===== src/rtl/keypad_pkg.sv =====
// Shared types, key map and small bit helpers for the keypad scan controller.
package keypad_pkg;

  typedef enum logic [1:0] {
    SCAN     = 2'd0,
    DEBOUNCE = 2'd1,
    HELD     = 2'd2
  } scan_state_t;

  // Indexed [row][col]; row 3 carries the E/0/F/D keys.
  localparam logic [3:0] KEYMAP [4][4] = '{
    '{4'h1, 4'h2, 4'h3, 4'hA},
    '{4'h4, 4'h5, 4'h6, 4'hB},
    '{4'h7, 4'h8, 4'h9, 4'hC},
    '{4'hE, 4'h0, 4'hF, 4'hD}
  };

  function automatic logic [3:0] onehot4(input logic [1:0] idx);
    return 4'b0001 << idx;
  endfunction

  function automatic logic [2:0] popcount4(input logic [3:0] v);
    return {2'b00, v[0]} + {2'b00, v[1]} + {2'b00, v[2]} + {2'b00, v[3]};
  endfunction

  function automatic logic [1:0] enc4(input logic [3:0] v);
    if (v[0]) return 2'd0;
    else if (v[1]) return 2'd1;
    else if (v[2]) return 2'd2;
    else return 2'd3;
  endfunction

endpackage


===== src/rtl/scan_tick_gen.sv =====
// Free-running divider producing a one-cycle tick every 2^TICK_EXP clocks.
module scan_tick_gen #(
  parameter int unsigned TICK_EXP = 15
) (
  input  logic clk,
  input  logic nreset,
  output logic tick
);

  logic [TICK_EXP-1:0] r_cnt;

  always_ff @(posedge clk or negedge nreset) begin
    if (!nreset) begin
      r_cnt <= '0;
    end else begin
      r_cnt <= r_cnt + 1'b1;
    end
  end

  assign tick = &r_cnt;

endmodule


===== src/rtl/keypad_scan_ctrl.sv =====
// 4x4 keypad scanner: row drive, single-key debounce, release wait, valid/ready key output.
// Define KEYPAD_REPEAT_EN to add auto-repeat while a key stays held.
module keypad_scan_ctrl
  import keypad_pkg::*;
#(
  parameter int unsigned TICK_EXP           = 15,
  parameter int unsigned DEBOUNCE_TICKS     = 50,
  parameter int unsigned RELEASE_TICKS      = 8,
  parameter int unsigned REPEAT_DELAY_TICKS = 200,
  parameter int unsigned REPEAT_RATE_TICKS  = 40
) (
  input  logic       clk,
  input  logic       nreset,
  input  logic [3:0] col,
  output logic [3:0] row,
  output logic       key_valid,
  input  logic       key_ready,
  output logic [3:0] key_code,
  output logic       key_held,
  output logic       multi_err,
  output logic       drop
);

  localparam int unsigned DebW = $clog2(DEBOUNCE_TICKS + 1);
  localparam int unsigned RelW = $clog2(RELEASE_TICKS + 1);
  localparam logic [DebW-1:0] DebMax = DebW'(DEBOUNCE_TICKS);
  localparam logic [RelW-1:0] RelMax = RelW'(RELEASE_TICKS);

  logic                w_tick;
  scan_state_t         r_state, w_state_d;
  logic [1:0]          r_row_idx, w_row_d;
  logic [1:0]          r_col_idx, w_col_d;
  logic [DebW-1:0]     r_cnt, w_cnt_d, w_cnt_inc;
  logic [RelW-1:0]     r_rcnt, w_rcnt_d, w_rcnt_inc;
  logic                r_key_valid, w_valid_d;
  logic [3:0]          r_key_code, w_code_d, w_code;
  logic                r_multi_err, r_drop, w_drop_d;
  logic                w_emit, w_multi;

`ifdef KEYPAD_REPEAT_EN
  localparam int unsigned RepMaxVal = (REPEAT_DELAY_TICKS > REPEAT_RATE_TICKS) ?
                                      REPEAT_DELAY_TICKS : REPEAT_RATE_TICKS;
  localparam int unsigned RepW = $clog2(RepMaxVal + 1);
  localparam logic [RepW-1:0] RepDelay = RepW'(REPEAT_DELAY_TICKS);
  localparam logic [RepW-1:0] RepRate  = RepW'(REPEAT_RATE_TICKS);
  localparam logic [RepW-1:0] RepSat   = RepW'(RepMaxVal);

  logic [RepW-1:0] r_rep_cnt, w_rep_d, w_rep_inc;
  logic            r_rep_armed, w_armed_d;

  assign w_rep_inc = (r_rep_cnt == RepSat) ? r_rep_cnt : r_rep_cnt + RepW'(1);
`endif

  scan_tick_gen #(
    .TICK_EXP(TICK_EXP)
  ) u_tick (
    .clk   (clk),
    .nreset(nreset),
    .tick  (w_tick)
  );

  assign w_cnt_inc  = (r_cnt == DebMax) ? r_cnt : r_cnt + DebW'(1);
  assign w_rcnt_inc = (r_rcnt == RelMax) ? r_rcnt : r_rcnt + RelW'(1);

  always_ff @(posedge clk or negedge nreset) begin
    if (!nreset) begin
      r_state     <= SCAN;
      r_row_idx   <= 2'd0;
      r_col_idx   <= 2'd0;
      r_cnt       <= '0;
      r_rcnt      <= '0;
      r_key_valid <= 1'b0;
      r_key_code  <= 4'h0;
      r_multi_err <= 1'b0;
      r_drop      <= 1'b0;
`ifdef KEYPAD_REPEAT_EN
      r_rep_cnt   <= '0;
      r_rep_armed <= 1'b0;
`endif
    end else begin
      r_state     <= w_state_d;
      r_row_idx   <= w_row_d;
      r_col_idx   <= w_col_d;
      r_cnt       <= w_cnt_d;
      r_rcnt      <= w_rcnt_d;
      r_key_valid <= w_valid_d;
      r_key_code  <= w_code_d;
      r_multi_err <= w_multi;
      r_drop      <= w_drop_d;
`ifdef KEYPAD_REPEAT_EN
      r_rep_cnt   <= w_rep_d;
      r_rep_armed <= w_armed_d;
`endif
    end
  end

  always_comb begin
    w_state_d = r_state;
    w_row_d   = r_row_idx;
    w_col_d   = r_col_idx;
    w_cnt_d   = r_cnt;
    w_rcnt_d  = r_rcnt;
    w_emit    = 1'b0;
    w_multi   = 1'b0;
    w_code    = KEYMAP[r_row_idx][r_col_idx];
`ifdef KEYPAD_REPEAT_EN
    w_rep_d   = r_rep_cnt;
    w_armed_d = r_rep_armed;
`endif
    if (w_tick) begin
      unique case (r_state)
        SCAN: begin
          if (col == 4'b0000) begin
            w_row_d = r_row_idx + 2'd1;
          end else if (popcount4(col) == 3'd1) begin
            w_col_d = enc4(col);
            w_code  = KEYMAP[r_row_idx][enc4(col)];
            if (DEBOUNCE_TICKS == 1) begin
              w_emit    = 1'b1;
              w_state_d = HELD;
              w_rcnt_d  = '0;
            end else begin
              w_cnt_d   = DebW'(1);
              w_state_d = DEBOUNCE;
            end
          end else begin
            w_multi = 1'b1;
            w_row_d = r_row_idx + 2'd1;
          end
        end
        DEBOUNCE: begin
          if (col == onehot4(r_col_idx)) begin
            w_cnt_d = w_cnt_inc;
            if (w_cnt_inc == DebMax) begin
              w_emit    = 1'b1;
              w_state_d = HELD;
              w_rcnt_d  = '0;
            end
          end else begin
            w_state_d = SCAN;
            w_row_d   = r_row_idx + 2'd1;
            w_cnt_d   = '0;
          end
        end
        HELD: begin
          if (!col[r_col_idx]) begin
            w_rcnt_d = w_rcnt_inc;
            if (w_rcnt_inc == RelMax) begin
              w_state_d = SCAN;
              w_row_d   = r_row_idx + 2'd1;
              w_rcnt_d  = '0;
              w_cnt_d   = '0;
            end
          end else begin
            w_rcnt_d = '0;
`ifdef KEYPAD_REPEAT_EN
            w_rep_d = w_rep_inc;
            if (!r_rep_armed && (w_rep_inc == RepDelay)) begin
              w_emit    = 1'b1;
              w_armed_d = 1'b1;
              w_rep_d   = '0;
            end else if (r_rep_armed && (w_rep_inc == RepRate)) begin
              w_emit  = 1'b1;
              w_rep_d = '0;
            end
`endif
          end
        end
        default: begin
          w_state_d = SCAN;
        end
      endcase
    end
`ifdef KEYPAD_REPEAT_EN
    if ((w_state_d == HELD) && (r_state != HELD)) begin
      w_rep_d   = '0;
      w_armed_d = 1'b0;
    end
`endif

    // A fresh emit always wins over the handshake; drop only if the old code was not taken.
    w_valid_d = r_key_valid;
    w_code_d  = r_key_code;
    w_drop_d  = 1'b0;
    if (w_emit) begin
      w_valid_d = 1'b1;
      w_code_d  = w_code;
      w_drop_d  = r_key_valid & ~key_ready;
    end else if (r_key_valid && key_ready) begin
      w_valid_d = 1'b0;
    end
  end

  always_comb begin
    row       = onehot4(r_row_idx);
    key_held  = (r_state != SCAN);
    key_valid = r_key_valid;
    key_code  = r_key_code;
    multi_err = r_multi_err;
    drop      = r_drop;
  end

endmodule

===== config.mk =====
export PLATFORM = ihp-sg13g2
export DESIGN_NAME = keypad_scan_ctrl
export DESIGN_NICKNAME = d
export VERILOG_FILES = /design/src/rtl/keypad_pkg.sv /design/src/rtl/scan_tick_gen.sv /design/src/rtl/keypad_scan_ctrl.sv
export SDC_FILE = /design/constraint.sdc
export NUM_CORES = 1
export LEC_CHECK = 0
export ABC_AREA = 1
export BUFFER_PORTS_ARGS = -buffer_cell sg13g2_buf_2
export CAP_MARGIN = 20
export CORE_MARGIN = 30
export CORE_UTILIZATION = 50
export DETAILED_ROUTE_END_ITERATION = 7
export GPL_ROUTABILITY_DRIVEN = 0
export PLACE_DENSITY = 0.7
export SETUP_SLACK_MARGIN = 0.2
export SYNTH_ARGS = -nofsm -noshare
export SYNTH_HDL_FRONTEND = slang
export SYNTH_HIERARCHICAL = 1
export SYNTH_SLANG_ARGS = --single-unit

===== constraint.sdc =====
create_clock -name clk -period 3.77 [get_ports clk]
set_clock_uncertainty 0.1 [all_clocks]
set_input_delay 0.5655 -clock clk [delete_from_list [all_inputs] [get_ports clk]]
set_output_delay 0.5655 -clock clk [all_outputs]
set_load 0.01 [all_outputs]

==> results of run 1 <==
==> registers in the layout (all words and copies together) (netlist names) <==
name / count
r_col_idx: 2
multi_err: 1
drop: 1
r_state: 2
r_cnt: 6
r_rcnt: 4
key_code: 4
r_row_idx: 2
key_valid: 1
u_tick/r_cnt: 15
==> worst register-to-register path, stage delays in order (launching register included) <==
cell and delay [ns]:
dfrbpq_1 0.22, nand2_2 0.09, nor3_2 0.17, nand4_1 0.25, nor3_2 0.19, nand3_1 0.26, nor2_2 0.10, nand3_1 0.11
nor2_1 0.21, inv_1 0.14, a21oi_1 0.14, nand2_1 0.08, nand2b_1 0.05, nand3_1 0.21, nand2_1 0.08, nand2_1 0.05
==> cells by family (layout without fill, tap and decap cells) <==
| family | count (synthesis) | in the layout | synth area share |
|---|---|---|---|
| AOI/OAI and AO/OA | 23 | 23 | 0.0515 |
| buffers and inverters | 36 | 73 | 0.0586 |
| DFF | 38 | 38 | 0.452 |
| and+or+nand+nor | 202 | 202 | 0.396 |
| xor gates and xnor gates | 12 | 12 | 0.0423 |
==> layer usage <==
metal | routed length [µm] | GRT usage | vias up
Metal2 | 3440 | 0.108 | 845
Metal5 | 0 | 0 | -
Metal3 | 3090 | 0.0704 | 16
Metal4 | 65 | 0 | 0
Metal1 | - | - | 1078
==> cells in the final DEF, fill, tap and decap left out, types with 5 or more instances in the layout <==
cell,instances
a21oi_1,12
buf_1,10
buf_2,18
buf_4,9
dfrbpq_1,38
inv_1,33
nand2_1,99
nand2b_1,5
nand3_1,24
nor2_1,44
nor2b_1,9
nor3_1,5
nor3_2,5
o21ai_1,9
xnor2_1,8
==> per-stage QoR <==
step                       util  hold slack (ns)  instance area [µm²]  power, mW  std cells
after floorplan               -            0.158                 4120      0.564        311
after global placement    0.549            0.169                 4310      0.578        337
after detailed placement  0.549            0.174                 4310      0.579        337
after CTS                 0.567            0.186                 4450      0.753        348
after global routing      0.567            0.192                 4450      0.771        348
final                     0.567            0.182                 4450      0.746        348
==> power breakdown <==
group / switching (mW) / internal, mW / total (mW)
logic: 0.0195 / 0.0106 / 0.0301
registers: 0.00182 / 0.540 / 0.542
clock network: 0.0846 / 0.0889 / 0.174
==> layout make-up <==
type | count | area [µm²] | area share
multi-input combinational | 237 | 2020 | 0.453
sequential | 38 | 1860 | 0.418
timing repair buffer | 28 | 236 | 0.0530
inverter | 34 | 194 | 0.0436
clock buffer | 9 | 131 | 0.0294
clock inverter | 2 | 10.9 | 0.00245
==> worst paths after layout <==
check,slack (ns),startpoint,endpoint
worst max-delay path,1.22,u_tick/r_cnt[0],r_cnt[0]
worst min-delay path,0.18,u_tick/r_cnt[1],u_tick/r_cnt[1]
worst max register to register,1.22,u_tick/r_cnt[0],r_cnt[0]
worst min register to register,0.18,u_tick/r_cnt[1],u_tick/r_cnt[1]
max in group asynchronous,2.60,nreset,key_code[1]
min in group asynchronous,0.47,nreset,r_cnt[2]
==> out/qor.csv, run 1 <==
stage,metric,value,unit
yosys,synth unique cells,21,
yosys,most frequent cell after synthesis,nand2_1,
detailed_routing,final WL,6600,µm
grt,initial antenna violation count,0,
sta,Final Setup Violations,0,
layout,fill count,458,
job,Max-cap violations,0,
detailed_routing,TritonRoute pass-1 iters,4,
sta,crit share post-route,0.675,
die,Chip Width,151,µm
die,Initial Utilization,0.525,
yosys,Syn Area/Cell,13.2,µm²
sta,RSZ-0062 raised after global routing,no,
place,Detail Placement HPWL,5320,µm
grt,gr ovfl total,0,
cts,post-CTS setup buffers,0,
die,num tapcells,0,
place,dpl ws,1.27,ns
cts,"Clk Latency, worst-skew pair",0.22,ns
yosys,Ys Warns,4,
cts,H-tree Lvls,3,
cts,CTS sink count,38,
die,die area,22700,µm²
power,PD cells,168,nW/µm²
cts,Clock Tree Buf Depth,2,
place,count of input and output buffers,18,
layout,ANT cells,0,
detailed_routing,vias per std cell,5.57,
yosys,Yosys top cell area share,0.452,
die,core area,7850,µm²
detailed_routing,DRC Markers,0,
sta,final worst slack,1.22,ns
die,IO Pins,19,
outcome,status,finished clean,
yosys,sequential area share after synthesis,0.452,
grt,first-pass GRT wire length,11000,µm
setup_path,worst path cell trace,nand2_2 -> nor3_2 -> nand4_1 -> nor3_2 -> nand3_1 -> nor2_2 -> nand3_1 -> nor2_1 -> inv_1 -> a21oi_1 -> nand2_1 -> nand2b_1 -> nand3_1 -> nand2_1 -> nand2_1,
cts,"Reg clk slew, reported paths",0.04,ns
yosys,"Top FF cell, synth",dfrbpq_1,
setup_path,critical path endpoint category,flip-flop,
setup_path,slowest CP cell,nand3_1,
power,P_leak,227,nW
cts,post-CTS sizing,0,
cts,clock root buffer,buf_4,
worst_hold_path,Hold Path Depth,1,
grt,Tot GR Track Use,0.0434,
die,# rows,23,
detailed_routing,routed len/inst,19.0,µm
setup_path,CP max FO,6,
power,Max VDD drop,1.81,mV
layout,share of layout cells above drive strength 1,0.124,
setup_path,critical path's largest stage delay,0.26,ns
setup_path,CP top delay family,simple AND/OR/NAND/NOR gates,
sta,Final Hold Vio Count,0,
setup_path,worst reg-to-reg path cell count,15,
setup_path,Startpoint Class,flip-flop,
yosys,Netlist Area Pre-Place,4120,µm²
yosys,Synth Register Bits,38,
setup_path,CP Class,reg -> reg,
sta,max-fanout violation count,0,
cts,CTS tree,done,
setup_path,CP arrival,2.55,ns
yosys,cell count after synthesis,311,
worst_hold_path,HP Class,reg -> reg,
layout,P&R area growth vs syn,8.01,%
grt,largest net degree at the start of global routing,9,
setup_path,CP Data Required Time,3.77,ns
sta,fmax,393,MHz
die,chip height,151,µm
cts,Hold Buf Count CTS,0,
sta,Worst Tran Pin Value,0.232,ns
yosys,largest cells by area after synthesis,"dfrbpq_1 45%, nand2_1 17%, nor2_1 7.8%",
setup_path,CP bufs+invs,1,
cts,total CTS buffers,9,
layout,fin nets,355,
sta,post-layout minimum cycle time,2.55,ns
sta,Rel. slew slack,0.907,
sta,setup_tns,0,ns
grt,vias in the first global route,1942,
sta,Slew Limit Fails,0,
setup_path,CP Depth,15,
detailed_routing,vias after detailed routing,1939,
detailed_routing,Detail Route Antenna Nets,0,
detailed_routing,drt initial violations,96,
yosys,leading area contributor after synthesis,dfrbpq_1,
yosys,syn nets,318,
yosys,synth cell count leaders,"99 x nand2_1, 44 x nor2_1, 38 x dfrbpq_1",
No activity file was read; power rests on OpenSTA's default activity.
==> inputs of run 2 (changes only) <==
Settings changed: ABC_AREA 1 to 0, PLACE_DENSITY 0.7 to 0.73.
Clock period 3.77 ns to 2.3 ns, I/O delays scaled along.
==> out/qor.csv, run 2 <==
stage,metric,value,unit,change
sta,max-fanout violation count,0,,unchanged
yosys,leading area contributor after synthesis,dfrbpq_1,,
grt,largest net degree at the start of global routing,9,,unchanged
sta,Rel. slew slack,0.898,,-0.00974
place,dpl ws,0.508,ns,-0.760 ns
worst_hold_path,HP Class,reg -> reg,,
power,PD cells,297,nW/µm²,+77%
layout,"Most flops, register",u_tick/r_cnt,,
sta,crit share post-route,0.783,,+0.108
layout,fin nets,279,,-21%
die,num tapcells,0,,unchanged
setup_path,CP arrival,1.81,ns,-0.74 ns
sta,final worst slack,0.498,ns,-0.726 ns
layout,final instance area,4190,µm²,-5.8%
setup_path,CP max FO,8,,+2
die,die area,22200,µm²,-2.4%
yosys,synth unique cells,30,,+43%
layout,largest registers,"u_tick/r_cnt x15, r_cnt x6",,
worst_hold_path,worst hold start,r_rcnt[3],,
detailed_routing,Detail Route Antenna Nets,0,,unchanged
yosys,Syn Area/Cell,16.6,µm²,+26%
cts,total CTS buffers,9,,unchanged
sta,post-layout minimum cycle time,1.80,ns,-0.744 ns
cts,"Clk Latency, worst-skew pair",0.23,ns,about the same
place,Detail Placement HPWL,4550,µm,-15%
setup_path,CP Class,reg -> reg,,
layout,share of layout cells above drive strength 1,0.125,,+0.00144
detailed_routing,vias after detailed routing,1696,,-13%
sta,fmax,555,MHz,+41%
die,IO Pins,19,,unchanged
sta,Worst Tran Pin Value,0.257,ns,+0.0244 ns
place,count of input and output buffers,18,,unchanged
setup_path,Startpoint Class,flip-flop,,
die,Chip Width,149,µm,-1.2%
cts,post-CTS sizing,0,,unchanged
yosys,syn nets,245,,-23%
outcome,status,finished clean,,
power,Max VDD drop,2.31,mV,+28%
layout,P&R area growth vs syn,5.87,%,
setup_path,worst r2r src,r_col_idx[1],,
sta,Final Hold Vio Count,0,,unchanged
place,placed cells,261,,-23%
sta,Final Setup Violations,0,,unchanged
cts,Hold Buf Count CTS,0,,unchanged
yosys,largest cells by area after synthesis,"dfrbpq_1 47%, xor2_1 4.4%, a21o_1 4.2%",,
cts,CTS sink count,38,,unchanged
yosys,synth cell count leaders,"38 x dfrbpq_1, 18 x nand2_1, 18 x nor2_1",,
layout,footprint of the multi-input gates,1810,µm²,-10%
yosys,Netlist Area Pre-Place,3960,µm²,-3.9%
yosys,sequential area share after synthesis,0.470,,+0.0184
layout,max reg flops,15,,unchanged
grt,initial antenna violation count,0,,unchanged
cts,"Reg clk slew, reported paths",0.05,ns,about the same
place,Placed Instance Area,4050,µm²,-6.0%
layout,ANT cells,0,,unchanged
cts,Clock Tree Buf Depth,2,,unchanged
layout,sequential cell area,1860,µm²,unchanged
layout,"most common cell after layout, fill and taps aside",dfrbpq_1,,
grt,first-pass GRT wire length,10200,µm,-7.4%
detailed_routing,final WL,6010,µm,-8.9%
setup_path,CP Data Required Time,2.31,ns,-1.46 ns
worst_hold_path,Hold Path Depth,2,,+1
layout,"commonest cells after routing, fill and taps aside","38 x dfrbpq_1, 19 x inv_1, 19 x buf_2",,
yosys,most frequent cell after synthesis,dfrbpq_1,,
setup_path,critical path endpoint category,flip-flop,,
setup_path,worst r2r dst,r_cnt[5],,
grt,Tot GR Track Use,0.0405,,-0.00299
yosys,"Top FF cell, synth",dfrbpq_1,,
detailed_routing,routed len/inst,22.1,µm,+17%
layout,fill count,433,,-5.5%
die,core area,7680,µm²,-2.1%
cts,CTS tree,done,,
layout,Final Non-Filler Cells,272,,-22%
die,# rows,23,,unchanged
yosys,Yosys top cell area share,0.470,,+0.0184
job,Max-cap violations,0,,unchanged
cts,clock root buffer,buf_4,,
detailed_routing,TritonRoute pass-1 iters,4,,unchanged
yosys,Ys Warns,4,,unchanged
worst_hold_path,hold worst-path end,r_rcnt[3],,
sta,Slew Limit Fails,0,,unchanged
grt,gr ovfl total,0,,unchanged
die,Initial Utilization,0.516,,-0.00961
sta,setup_tns,0,ns,unchanged
cts,H-tree Lvls,3,,unchanged
setup_path,R2R setup slack,0.50,ns,-0.73 ns
setup_path,worst reg-to-reg path cell count,8,,-7
cts,post-CTS setup buffers,0,,unchanged
detailed_routing,DRC Markers,0,,unchanged
yosys,Synth Register Bits,38,,unchanged
power,P_leak,237,nW,+4.6%
die,chip height,149,µm,-1.2%
detailed_routing,drt initial violations,102,,+6.3%
sta,RSZ-0062 raised after global routing,no,,
detailed_routing,vias per std cell,6.24,,+12%
yosys,cell count after synthesis,238,,-23%
grt,vias in the first global route,1742,,-10%
layout,Final Util,0.546,,-0.0215
==> run 2: layer usage <==
metal | routed length, µm | vias to the layer above | global-route usage
Metal2 | 3400 | 755 | 0.104
Metal1 | - | 920 | -
Metal5 | 0 | - | 0
Metal4 | 72 | 0 | 0
Metal3 | 2540 | 21 | 0.0624
==> run 2: worst max-delay path, stage by stage, from the launching register on <==
cell	delay, ns
dfrbpq_1	0.27
buf_2	0.16
mux2_2	0.21
a21o_1	0.13
o21ai_1	0.15
nand4_1	0.24
buf_1	0.18
nor4_1	0.16
a21o_1	0.10
==> run 2: final cells by class <==
| class | instances | area share |
|---|---|---|
| multi-input cells | 171 | 0.431 |
| inverters | 17 | 0.0221 |
| clock inverters | 2 | 0.00260 |
| flip-flops and latches | 38 | 0.444 |
| repair buffers | 35 | 0.0688 |
| clock buffers | 9 | 0.0312 |
==> run 2: stage by stage <==
stage | hold WS, ns | power, mW
3_5_place_dp | 0.172 | 0.965
2_1_floorplan | 0.153 | 0.950
6_report | 0.178 | 1.25
4_1_cts | 0.182 | 1.25
3_3_place_gp | 0.169 | 0.964
5_1_grt | 0.200 | 1.28
==> run 2: how the worst max path moves through the flow <==
| stage | startpoint | to | cells past startpoint |
|---|---|---|---|
| 2_1_floorplan | u_tick/r_cnt[0] | key_code[3] | 8 |
| 3_3_place_gp | col[3] | r_cnt[4] | 8 |
| 3_5_place_dp | col[2] | key_code[0] | 8 |
| 4_1_cts | r_col_idx[1] | r_cnt[5] | 8 |
| 5_1_grt | r_col_idx[1] | r_cnt[5] | 8 |
| 6_report | r_col_idx[1] | r_cnt[5] | 8 |
==> run 2: logic make-up after synthesis <==
kind of cell    count (synthesis)  synth area share
buf+inv                        29            0.0733
xor+xnor                       20            0.0733
compound gates                 45             0.120
mux                             8            0.0376
simple gates                   98             0.225
flops                          38             0.470
==> run 2: report_power, final <==
group	internal (mW)	switching (mW)	total, mW
Sequential	0.885	0.00703	0.892
Clock	0.146	0.145	0.291
Combinational	0.0267	0.0365	0.0633
==> inputs of run 3 (changes only) <==
Settings changed: ABC_AREA 0 to 1, PLACE_DENSITY 0.73 to 0.7.
Clock period 2.3 ns to 1.8 ns, I/O delays scaled along.
==> out/qor.csv, run 3 (synthesis results as in run 1) <==
stage,metric,value,unit,change
sta,Final Hold Vio Count,0,,unchanged
power,P_leak,200,nW,-16%
sta,Rel. slew slack,0.896,,-0.00142
grt,gr ovfl total,0,,unchanged
sta,crit share post-route,1.04,,+0.260
setup_path,Startpoint Class,flip-flop,,
cts,CTS tree,done,,
place,dpl ws,-0.127,ns,-0.636 ns
grt,initial antenna violation count,0,,unchanged
sta,Worst Tran Pin Value,0.260,ns,+0.00355 ns
setup_path,worst path cell trace,nand2_2 -> nor3_2 -> nand4_1 -> nor3_2 -> nand3_1 -> nor2_2 -> nand3_1 -> buf_1 -> buf_2 -> buf_1 -> buf_1 -> buf_2 -> buf_1 -> buf_1 -> buf_1 -> buf_1 -> nand2_1 -> nand2_1,,
setup_path,CP max FO,2,,-6
die,chip height,151,µm,+1.2%
sta,Final Setup Violations,21,,+21
cts,total CTS buffers,9,,unchanged
sta,hold_ws,0.129,ns,-0.0487 ns
layout,share of layout cells above drive strength 1,0.223,,+0.0978
layout,fill count,442,,+2.1%
detailed_routing,routed length on Metal2,3960,µm,+17%
setup_path,Critical Path Source,u_tick/r_cnt[1],,
setup_path,worst r2r src,u_tick/r_cnt[1],,
setup_path,critical path's most frequent cell,buf_1,,
grt,first-pass GRT wire length,12500,µm,+23%
detailed_routing,drt initial violations,149,,+46%
setup_path,crit path to,u_tick/r_cnt[14],,
die,IO Pins,19,,unchanged
power,PD cells,318,nW/µm²,+7.1%
die,Chip Width,151,µm,+1.2%
cts,Clock Tree Buf Depth,2,,unchanged
setup_path,CP Class,reg -> reg,,
setup_path,worst reg-to-reg path cell count,18,,+10
detailed_routing,topmost layer with routed signal wires,Metal4,,
cts,H-tree Lvls,3,,unchanged
detailed_routing,DRC Markers,0,,unchanged
outcome,status,finished with violations,,
layout,P&R area growth vs syn,19.9,%,
sta,final worst slack,-0.0780,ns,-0.576 ns
sta,max-fanout violation count,0,,unchanged
detailed_routing,routed len/inst,19.5,µm,-12%
die,# rows,23,,unchanged
layout,final instance area,4940,µm²,+18%
job,Max-cap violations,0,,unchanged
place,Placed Instance Area,4480,µm²,+11%
power,Max VDD drop,6.06,mV,+160%
grt,vias in the first global route,2176,,+25%
setup_path,CP arrival,1.89,ns,+0.08 ns
cts,"Reg clk slew, reported paths",0.04,ns,about the same
place,placed cells,354,,+36%
die,core area,7850,µm²,+2.2%
layout,Final Non-Filler Cells,386,,+42%
worst_hold_path,HP Class,in -> async,,
die,Initial Utilization,0.525,,+0.00961
setup_path,worst r2r dst,u_tick/r_cnt[14],,
cts,clock root buffer,buf_4,,
layout,"Most flops, register",u_tick/r_cnt,,
cts,Hold Buf Count CTS,0,,unchanged
sta,fmax,532,MHz,-4.0%
layout,max reg flops,15,,unchanged
detailed_routing,vias after detailed routing,2107,,+24%
place,count of input and output buffers,18,,unchanged
setup_path,R2R setup slack,-0.08,ns,-0.58 ns
die,die area,22700,µm²,+2.4%
layout,Final Util,0.630,,+0.0839
sta,post-layout minimum cycle time,1.88,ns,+0.0760 ns
layout,"most common cell after layout, fill and taps aside",nand2_1,,
cts,"Clk Latency, worst-skew pair",0.22,ns,about the same
detailed_routing,vias per std cell,5.46,,-12%
grt,largest net degree at the start of global routing,9,,unchanged
cts,CTS sink count,38,,unchanged
layout,largest registers,"u_tick/r_cnt x15, r_cnt x6",,
setup_path,critical path endpoint category,flip-flop,,
die,num tapcells,0,,unchanged
sta,RSZ-0062 raised after global routing,yes,,
layout,ANT cells,0,,unchanged
setup_path,slowest CP cell,dfrbpq_1,,
outcome,failing checks,negative setup slack,,
setup_path,CP Data Required Time,1.81,ns,-0.50 ns
detailed_routing,final WL,7530,µm,+25%
detailed_routing,Metal4 WL,205,µm,+180%
layout,fin nets,393,,+41%
detailed_routing,TritonRoute pass-1 iters,4,,unchanged
detailed_routing,Metal3 wire len,3360,µm,+32%
sta,Slew Limit Fails,0,,unchanged
detailed_routing,Detail Route Antenna Nets,0,,unchanged
grt,Tot GR Track Use,0.0491,,+0.00869
setup_path,critical path's largest stage delay,0.19,ns,-0.08 ns
place,Detail Placement HPWL,5560,µm,+22%
layout,"commonest cells after routing, fill and taps aside","76 x nand2_1, 42 x nor2_1, 38 x buf_1",,
## run 3: where the power goes
| group | internal, mW | total [mW] | switching, mW |
|---|---|---|---|
| Clock | 0.186 | 0.369 | 0.183 |
| Sequential | 1.13 | 1.14 | 0.00410 |
| Combinational | 0.0228 | 0.0670 | 0.0441 |
## run 3: worst min path at each step
stage,end,slack (ns),cells after the start
global placement,u_tick/r_cnt[11],0.17,1
global route,r_cnt[3],0.11,1
floorplan,u_tick/r_cnt[0],0.15,1
detailed placement,u_tick/r_cnt[7],0.17,1
CTS,r_cnt[3],0.12,1
finish,r_cnt[3],0.13,1
## run 3: stage by stage
stage                     power [mW]  TNS, ns
after global placement          1.21   -0.219
final                           1.57   -0.740
after detailed placement        1.22    -1.40
after CTS                       1.59        0
after global routing            1.63    -4.18
after floorplan                 1.18    -3.48
## run 3: routing by layer
layer / track usage / up-vias
Metal3: 0.0793 / 27
Metal2: 0.120 / 923
Metal4: 0.00206 / 0
Metal5: 0 / -
Metal1: - / 1157
## run 3: critical path, delay by kind of cell, from the launching register on
| kind | cells | cell delay, ns |
|---|---|---|
| simple gates | 9 | 0.85 |
| flops | 1 | 0.19 |
| buf+inv | 9 | 0.63 |
## run 3: repair_timing
item,in CTS,in global routing
endpoints found under the setup margin,23,24
resized for setup,17,18
gates cloned,0,0
pin swaps,19,6
setup buffers,17,4
## run 3: layout make-up
| type | count | area, µm² | share of cell area |
|---|---|---|---|
| sequential | 38 | 1870 | 0.378 |
| multi-input combinational | 237 | 2130 | 0.432 |
| clock buffer | 9 | 131 | 0.0264 |
| clock inverter | 2 | 10.9 | 0.00220 |
| timing repair buffer | 66 | 593 | 0.120 |
| inverter | 34 | 209 | 0.0422 |
